===== src/rtl/pkt_rx_pkg.sv =====
// Shared types and constants for the packet receive framer.
package pkt_rx_pkg;

    typedef enum logic [2:0] {
        IDLE,
        PID,
        DATA,
        DONE,
        ERR
    } rx_state_t;

    localparam logic [7:0] SYNC_BYTE_DEF   = 8'h80;
    localparam int         MAX_PAYLOAD_DEF = 64;

    localparam logic [3:0] PID_DATA0 = 4'h3;
    localparam logic [3:0] PID_DATA1 = 4'hB;

    // A PID byte carries its nibble in [3:0] and the complement in [7:4].
    function automatic logic pid_ok(input logic [7:0] pid_byte);
        return pid_byte[7:4] == ~pid_byte[3:0];
    endfunction

endpackage


===== src/rtl/pkt_rx_framer.sv =====
// Receive-path framer: finds SYNC, validates the PID, forwards payload bytes
// and reports length or error. Payload is counted by an external flex_counter.
module pkt_rx_framer
    import pkt_rx_pkg::*;
#(
    parameter logic [7:0] SYNC_BYTE   = SYNC_BYTE_DEF,
    parameter int         MAX_PAYLOAD = MAX_PAYLOAD_DEF,
    parameter int         CNT_BITS    = 7
) (
    input  logic                clk,
    input  logic                rst,
    input  logic                byte_valid,
    input  logic [7:0]          byte_data,
    input  logic                eop,
    output logic                cnt_clear,
    output logic                cnt_enable,
    output logic [CNT_BITS-1:0] cnt_rollover_val,
    input  logic [CNT_BITS-1:0] cnt_count,
    input  logic                cnt_rollover,
    output logic                out_valid,
    output logic [7:0]          out_data,
    output logic [3:0]          pid_out,
    output logic                pkt_start,
    output logic                pkt_done,
    output logic [CNT_BITS-1:0] pkt_len,
    output logic                pkt_err
);

    rx_state_t state;
    // Set when the eop that ends the packet was already seen on entry to ERR.
    logic      err_exit;

    logic sync_hit;
    logic accept;
    logic overflow;

    assign sync_hit = (state == IDLE) && byte_valid && (byte_data == SYNC_BYTE);
    // A full counter (rollover flag up) means this byte would exceed the limit.
    assign accept   = (state == DATA) && byte_valid && !cnt_rollover;
    assign overflow = (state == DATA) && byte_valid && cnt_rollover;

    assign cnt_clear        = rst || sync_hit;
    assign cnt_enable       = accept && !rst;
    assign cnt_rollover_val = CNT_BITS'(MAX_PAYLOAD);

    // Framing FSM with registered pulse and data outputs.
    always_ff @(posedge clk) begin
        if (rst) begin
            state     <= IDLE;
            err_exit  <= 1'b0;
            out_valid <= 1'b0;
            out_data  <= '0;
            pid_out   <= '0;
            pkt_start <= 1'b0;
            pkt_done  <= 1'b0;
            pkt_len   <= '0;
            pkt_err   <= 1'b0;
        end else begin
            out_valid <= 1'b0;
            pkt_start <= 1'b0;
            pkt_done  <= 1'b0;
            pkt_err   <= 1'b0;
            case (state)
                IDLE: begin
                    if (sync_hit) begin
                        state <= PID;
                    end
                end
                PID: begin
                    if (eop) begin
                        state    <= ERR;
                        pkt_err  <= 1'b1;
                        err_exit <= 1'b1;
                    end else if (byte_valid) begin
                        if (pid_ok(byte_data)) begin
                            pid_out   <= byte_data[3:0];
                            pkt_start <= 1'b1;
                            state     <= DATA;
                        end else begin
                            state    <= ERR;
                            pkt_err  <= 1'b1;
                            err_exit <= 1'b0;
                        end
                    end
                end
                DATA: begin
                    if (accept) begin
                        out_valid <= 1'b1;
                        out_data  <= byte_data;
                    end
                    if (overflow) begin
                        state    <= ERR;
                        pkt_err  <= 1'b1;
                        err_exit <= eop;
                    end else if (eop) begin
                        // Length includes a byte accepted in this same cycle.
                        state    <= DONE;
                        pkt_done <= 1'b1;
                        pkt_len  <= cnt_count + CNT_BITS'(accept);
                    end
                end
                DONE: begin
                    state <= IDLE;
                end
                ERR: begin
                    if (eop || err_exit) begin
                        state    <= IDLE;
                        err_exit <= 1'b0;
                    end
                end
                default: begin
                    state <= IDLE;
                end
            endcase
        end
    end

endmodule


===== config.mk =====
export PLATFORM = ihp-sg13g2
export DESIGN_NAME = pkt_rx_framer
export DESIGN_NICKNAME = d
export VERILOG_FILES = /design/src/rtl/pkt_rx_pkg.sv /design/src/rtl/pkt_rx_framer.sv
export SDC_FILE = /design/constraint.sdc
export NUM_CORES = 1
export LEC_CHECK = 0
export BUFFER_PORTS_ARGS = -buffer_cell sg13g2_buf_2
export CAP_MARGIN = 20
export CORE_MARGIN = 24
export CORE_UTILIZATION = 44
export DETAILED_ROUTE_END_ITERATION = 10
export PLACE_DENSITY_LB_ADDON = 0.08
export SYNTH_ARGS = -nofsm -noshare
export SYNTH_HDL_FRONTEND = slang
export SYNTH_SLANG_ARGS = --single-unit

===== constraint.sdc =====
create_clock -name clk -period 1.45 [get_ports clk]
set_input_delay 0.145 -clock clk [delete_from_list [all_inputs] [get_ports clk]]
set_output_delay 0.145 -clock clk [all_outputs]
set_load 0.02 [all_outputs]

==> flow_summary.toml, run 1 <==
[cells_and_area]
drive_gt1_share_pct = 24.7
syn_to_final_growth_pct = 22.5
final_common_cell = "buf_2"
most-common-layout-cells = "buf_2, tiehi, dfrbpq_1, nand2_1, nor2_1"
layout.nets = 276
final_cell_count_no_fill = 255
insertedDiodeCount = 0
design_area_mm2 = 0.00345

[sta]
slew_violations = 0
grt_setup_unrepaired = "false"
fmax_mhz = 757
setup_viol_count_final = 0
whs_ps = 142
slew_headroom_pct = 87.5
setup_tns_ps = 0
worst_slew_pin_slew_ps = 314
finClkSkew_ps = 2.68
drv_fanout = 0
fin_crit_sh_pct = 91.1
hold_violations = 0
post-route-min-period_ps = 1320

[floorplanning]
dieArea_mm2 = 0.0164
core_mm2 = 0.00602
start_util_pct = 46.7
taps = 0
boundaryPins = 52
die_h_um = 128
rows = 20
die_x_um = 128

[route]
ant_nets = 0
vias = 1337
routed.top_layer = "Metal5"
drt-initial-drc-count = 126
drtPass1Iterations = 4
route.metal4.wl_um = 102
wl_per_cell_um = 23.1
viasPerCell = 5.24
wl_um = 5880
route.metal3.wl_um = 2710
wl_metal2_um = 3050
route.detailed.drc = 0

[global_routing]
antenna_found_initial = 0
grt_pass1_vias = 1384
grt_pass1_wl_um = 9010
grtUsageTotal_pct = 5.15
gr-total-overflow = 0
grt_max_degree = 9

[yosys]
synth-seq-cells = 27
ys.flop_type = "dfrbpq_1"
ys_types = 36
synth_area_mm2 = 0.00282
avgSynthCellArea_um2 = 15.9
yosysWarnings = 1
syn_inst = 177
ys_seq_area_share_pct = 47.0

[clock_network]
cts_tree = "done"
insertion_delay_ps = 200
cts_max_level = 2
clock_sink_count = 27
cts_buffer_depth = 2
cts_root_buffer = "buf_4"
path_clk_slew_ps = 50
numCtsBuffers = 5
cts_hold_buf = 0

[power]
seqPwrFrac_pct = 71.4
p_leak_nw = 172
comb_power_share_pct = 7.9
power_density_mw_per_mm2 = 413
pwr-share-clk_pct = 20.7
intPower_mw = 1.18
total_switching_power_mw = 0.240
swShare_pct = 16.8
ir_worst_vdd_v = 0.00934

[critical_path]
crit_fanout = 8
r2r_slack_ps = 280
ff2ff_path_depth = 5
worstPathArrival_ps = 1180
crit_start = "state[0]"
worstSetupPathType = "flop to output port"
worst_setup_path_start_kind = "flop"
crit_required_ps = 1310
r2r_start = "state[1]"
crit_end = "cnt_enable"
end_kind = "output port"
r2r-end = "pid_out[1]"

[min_path]
hold_class = "input port to flop"

[status]
status = "completed"

[job]
cap_violations = 0

[placement]
routabilityCongestion = 0.506
place_area_mm2 = 0.00337
port_buffers = 44
place_hpwl_um = 4860
dp.cells = 249
[synth_stat cells (2+ instances only)]
cell | count | area (um2)
a21oi_1 | 14 | 127
inv_1 | 8 | 43.5
xnor2_1 | 6 | 87.1
and3_1 | 2 | 25.4
mux2_1 | 4 | 72.6
a21o_1 | 2 | 25.4
nand3b_1 | 2 | 25.4
buf_8 | 2 | 47.2
dfrbpq_1 | 27 | 1320
o21ai_1 | 5 | 45.4
buf_4 | 2 | 29.0
a221oi_1 | 3 | 43.5
buf_1 | 11 | 79.8
nor2_1 | 18 | 131
nor3_2 | 5 | 81.6
nand2_2 | 2 | 21.8
nand4_1 | 5 | 54.4
and2_1 | 4 | 36.3
nor2b_1 | 4 | 36.3
nor3_1 | 7 | 63.5
nor4_1 | 2 | 21.8
xor2_1 | 3 | 43.5
nand2_1 | 22 | 160
nand3_1 | 4 | 36.3
nand2b_1 | 2 | 18.1
[registers in the layout, indices dropped and copies added, names as in the netlist]
register   count
state          3
pkt_start      1
pkt_len        7
err_exit       1
pkt_done       1
out_valid      1
pid_out        4
pkt_err        1
out_data       8
[how the worst min path moves through the flow]
stage | start | end | slack, ps | depth (start not counted)
after floorplan | byte_data[0] | out_data[0] | 250 | 2
after global placement | out_data[0] | out_data[0] | 290 | 2
after detailed placement | out_data[3] | out_data[3] | 290 | 2
after CTS | byte_data[6] | out_data[6] | 130 | 3
after global routing | byte_data[6] | out_data[6] | 130 | 3
final | byte_data[6] | out_data[6] | 140 | 3
[final cells by class]
class                   instances  area, um2
inverters                       8       43.5
multi-input cells             124       1270
flip-flops and latches         27       1320
clock buffers                   5       72.6
repair buffers                 56        488
clock inverters                 1       5.44
tie cells                      34        247
fillers                       355       2570
[metal layers]
metal	vias to the layer above	global-route usage (%)
Metal1	728	-
Metal2	578	12.2
Metal3	27	8.78
Metal4	4	0
Metal5	-	0
[power by group through the flow]
stage | clock [mW] | combinational (mW) | sequential [mW]
after floorplan | 0 | 0.0818 | 1.03
after global placement | 0 | 0.109 | 1.03
after detailed placement | 0 | 0.110 | 1.03
after CTS | 0.308 | 0.111 | 1.02
after global routing | 0.332 | 0.126 | 1.02
final | 0.295 | 0.113 | 1.02
[per-stage QoR]
| stage | total power, mW | worst slack (ps) | utilization [%] |
|---|---|---|---|
| 2_1_floorplan | 1.11 | 433 | - |
| 3_3_place_gp | 1.14 | 283 | 55.9 |
| 3_5_place_dp | 1.14 | 263 | 55.9 |
| 4_1_cts | 1.43 | 67.4 | 57.2 |
| 5_1_grt | 1.47 | 12.3 | 57.3 |
| 6_report | 1.42 | 130 | 57.3 |
[worst max-delay path: stages (launching register included)]
cell and delay, ps:
dfrbpq_1 260, nand2b_2 170, or3_1 230, buf_2 140, nor2_1 60, buf_2 110
[logic make-up (layout without fill, tap and decap cells)]
kind of cell,after synthesis,in the layout,share of synthesized area [%]
compound gates,25,25,9.09
xor+xnor,9,9,4.64
buf+inv,24,70,7.41
flops,27,27,47.0
mux,5,5,3.29
simple gates,85,85,28.1
other cells,2,34,0.515
[what timing repair did]
item,in CTS,in global routing
setup endpoints to repair,0,1
setup buffers,0,0
gates resized for setup,0,1
Power figures use the tool's default switching activity.
==> run 2, diff against run 1 <==
clock period = 1.05 ns   (was 1.45 ns; I/O delays follow)
==> flow_summary.toml, run 2 (synthesized netlist as in run 1, its figures left out) <==
[critical_path]
ff2ff_path_depth = 7
worstSetupPathType = "flop to flop"
path_cells = "buf_1 > buf_8 > and2_1 > nand4_1 > buf_2 > mux2_1 > nor2b_1"
r2r-end = "pid_out[2]"
r2r_start = "state[0]"
crit_required_ps = 1130
crit_fanout = 5
worstPathArrival_ps = 1130
critPathMaxStageDelay_ps = 200
r2r_slack_ps = -6
slowest_stage = "dfrbpq_2"
end_kind = "flop"
crit_start = "state[0]"
worst_setup_path_start_kind = "flop"

[global_routing]
grt_pass1_wl_um = 9250
grt_pass1_vias = 1516
grtUsageTotal_pct = 5.20
use_metal3_pct = 8.89
antenna_found_initial = 0
grt_max_degree = 9
busiest_layer = "Metal2"
gr-total-overflow = 0
use_metal4_pct = 0
use_metal2_pct = 12.3

[route]
drtPass1Iterations = 4
ant_nets = 0
route.detailed.drc = 0
viasPerCell = 5.05
wl_um = 6020
drt-initial-drc-count = 81
wl_per_cell_um = 21.7
wl_metal2_um = 3180
route.metal4.wl_um = 48
vias = 1399
route.metal3.wl_um = 2800

[status]
violations = "negative setup slack"
status = "finished with violations"

[floorplanning]
dieArea_mm2 = 0.0164
start_util_pct = 46.7
rows = 20
taps = 0
core_mm2 = 0.00602
boundaryPins = 52
die_x_um = 128
die_h_um = 128

[job]
cap_violations = 0

[cells_and_area]
design_area_mm2 = 0.00372
syn_to_final_growth_pct = 32.0
layout.nets = 298
largest_reg_flops = 8
reg_top3 = "out_data (8), pkt_len (7), pid_out (4)"
drive_gt1_share_pct = 28.9
insertedDiodeCount = 0
regMostFlops = "out_data"
most-common-layout-cells = "buf_2, tiehi, buf_1, dfrbpq_1, nand2_1"
final_common_cell = "buf_2"

[sta]
grt_setup_unrepaired = "true"
post-route-min-period_ps = 1060
drv_fanout = 0
setup_viol_count_final = 5
fin_crit_sh_pct = 101
hold_violations = 0
worst_slew_pin_slew_ps = 175
slew_headroom_pct = 93.0
fmax_mhz = 947
finClkSkew_ps = 5.28
setup_ws_ps = -6.38
slew_violations = 0

[placement]
port_buffers = 44
place_hpwl_um = 4890
routabilityCongestion = 0.506
dpl_worst_slack_ps = -22.7
place_area_mm2 = 0.00347

[clock_network]
path_clk_slew_ps = 50
cts_max_level = 2
cts_buffer_depth = 2
numCtsBuffers = 5
clock_sink_count = 27
cts_root_buffer = "buf_4"
cts_tree = "done"
insertion_delay_ps = 200

[power]
finalPower_mw = 2.00
power_density_mw_per_mm2 = 538
ir_worst_vdd_v = 0.00455
p_leak_nw = 158

[min_path]
worst_hold_path.endpoint = "out_data[7]"
holdPathStages = 3
hp-start = "byte_data[7]"
hold_class = "input port to flop"
run 2: worst max-delay path, delay by kind of cell (launching register included):
| kind | cells | cell delay, ps |
|---|---|---|
| buf+inv | 3 | 310 |
| simple gates | 3 | 280 |
| flops | 1 | 200 |
| mux | 1 | 140 |
run 2: how the worst max path moves through the flow:
stage | slack (ps) | cells after the start | end
global placement | -30 | 5 | pkt_len[6]
detailed placement | -20 | 5 | pkt_len[6]
CTS | -20 | 5 | cnt_enable
finish | -6 | 7 | pid_out[2]
global route | -60 | 5 | cnt_enable
floorplan | 30 | 7 | pkt_len[5]
run 2: layer usage:
| layer | vias to the layer above | share of wire, % |
|---|---|---|
| Metal5 | - | 0 |
| Metal4 | 0 | 0.80 |
| Metal3 | 19 | 46 |
| Metal2 | 600 | 53 |
| Metal1 | 780 | - |
run 2: report_power, final:
| part | switching (mW) | total, mW | internal, mW |
|---|---|---|---|
| Combinational | 0.111 | 0.198 | 0.0870 |
| Sequential | 0.00302 | 1.40 | 1.40 |
| Clock | 0.221 | 0.400 | 0.179 |
run 2: metrics by stage:
step	hold slack (ps)	std cells	TNS (ps)	util, %
after floorplan	211	209	0	-
after global placement	287	261	-67.6	57.6
after detailed placement	291	261	-40.7	57.6
after CTS	90.0	274	-30.0	61.0
after global routing	98.9	277	-709	61.7
final	96.7	277	-16.4	61.7
run 2: cell type report:
class,count,area [um2]
clock buffer,5,72.6
clock inverter,1,5.44
fill,346,2310
inverter,8,43.5
multi-input combinational,124,1300
sequential,27,1330
tie,34,247
timing repair buffer,78,720
run 2: what timing repair did:
action / 4_1_cts / 5_1_grt
pin swaps: 6 / 10
gates resized for setup: 12 / 4
setup buffers: 7 / 3
hold buffers: 0 / 0
setup endpoints to repair: 5 / 20
==> run 3, diff against run 2 <==
BUFFER_PORTS_ARGS = default   (was -buffer_cell sg13g2_buf_2)
DONT_BUFFER_PORTS = 1   (was default)
RECOVER_POWER = 100   (was default)
==> flow_summary.toml, run 3 (synthesized netlist as in run 1, its figures left out) <==
[global_routing]
busiest_layer = "Metal2"
use_metal2_pct = 11.7
grt_max_degree = 27
grt_pass1_wl_um = 8780
gr-total-overflow = 0
use_metal4_pct = 0.0288
antenna_found_initial = 0
grt_pass1_vias = 1269
use_metal3_pct = 8.40
grtUsageTotal_pct = 4.94

[route]
vias = 1260
route.detailed.drc = 0
ant_nets = 0
drtPass1Iterations = 4
drt-initial-drc-count = 72
wl_per_cell_um = 25.7
viasPerCell = 5.48
wl_um = 5900

[cells_and_area]
drive_gt1_share_pct = 19.6
reg_top3 = "out_data (8), pkt_len (7), pid_out (4)"
design_area_mm2 = 0.00333
regMostFlops = "out_data"
largest_reg_flops = 8
syn_to_final_growth_pct = 18.4
final_common_cell = "tiehi"
most-common-layout-cells = "tiehi, dfrbpq_1, nand2_1, nor2_1, buf_1"
fillers = 339
insertedDiodeCount = 0
layout.nets = 251
fin_util_pct = 55.3

[min_path]
hold_class = "input port to flop"

[floorplanning]
boundaryPins = 52
core_mm2 = 0.00602
taps = 0
die_x_um = 128
rows = 20
dieArea_mm2 = 0.0164
start_util_pct = 46.7
die_h_um = 128

[job]
cap_violations = 0

[clock_network]
path_clk_slew_ps = 50
cts_tree = "done"
numCtsBuffers = 5
cts_max_level = 2
cts_buffer_depth = 2
cts_root_buffer = "buf_4"
insertion_delay_ps = 190
clock_sink_count = 27

[sta]
slew_violations = 0
fin_crit_sh_pct = 100
post-route-min-period_ps = 1050
grt_setup_unrepaired = "true"
finClkSkew_ps = 5.96
worst_slew_pin_slew_ps = 185
whs_ps = -40.1
hold_violations = 21
drv_fanout = 0
slew_headroom_pct = 92.6
setup_viol_count_final = 1
fmax_mhz = 949
setup_ws_ps = -3.91

[critical_path]
crit_required_ps = 1130
worstPathArrival_ps = 1140
crit_fanout = 5
worstSetupPathType = "flop to flop"
worst_setup_path_start_kind = "flop"
r2r_slack_ps = -4
end_kind = "flop"

[placement]
place_hpwl_um = 4700
dpl_worst_slack_ps = -18.0
routabilityCongestion = 0.504
port_buffers = 0
place_area_mm2 = 0.00303

[status]
status = "finished with violations"
violations = "negative hold slack, negative setup slack"

[power]
p_leak_nw = 182
power_density_mw_per_mm2 = 576
ir_worst_vdd_v = 0.00769
[run 3: report_power, final]
group	switching, mW	total, mW	internal (mW)
registers	0.00430	1.40	1.40
clock network	0.214	0.393	0.179
logic	0.0700	0.125	0.0546
[run 3: area by class of cell]
type	instances	area (um2)	area share, %
sequential	27	1330	39.8
multi-input combinational	124	1320	39.5
timing repair buffer	31	321	9.64
tie	34	247	7.40
clock buffer	5	72.6	2.18
inverter	8	43.5	1.31
clock inverter	1	5.44	0.163
[run 3: repair_timing]
action / in CTS / in global routing
setup endpoints to repair: 10 / 20
gates resized for setup: 10 / 16
setup buffers: 5 / 11
pin swaps: 2 / 22
endpoints found under the hold margin: 21 / 21
gates cloned: 0 / 0
[run 3: final timing paths]
kind | start | end | depth (start not counted)
setup / recovery | state[1] | pkt_len[5] | 6
hold / removal | rst | err_exit | 1
setup reg to reg | state[1] | pkt_len[5] | 6
hold reg to reg | err_exit | err_exit | 3
[run 3: critical path, stage by stage (launching register included)]
cell and delay (ps):
dfrbpq_2 230, nand4_1 140, nor3_2 160, buf_1 110
and3_1 130, and3_1 140, nor4_2 40
[run 3: through the flow]
stage	power (mW)	hold WS (ps)	TNS, ps	instances
2_1_floorplan	1.53	211	0	209
3_5_place_dp	1.53	179	-20.0	208
4_1_cts	1.92	-34.1	0	219
6_report	1.92	-40.1	-3.91	230
5_1_grt	1.99	-44.7	-486	230
3_3_place_gp	1.52	174	0	208
[run 3: metal layers]
layer | wire [um] | vias to the layer above
Metal5 | 0 | -
Metal4 | 126 | 0
Metal3 | 2740 | 28
Metal2 | 3030 | 554
Metal1 | - | 678
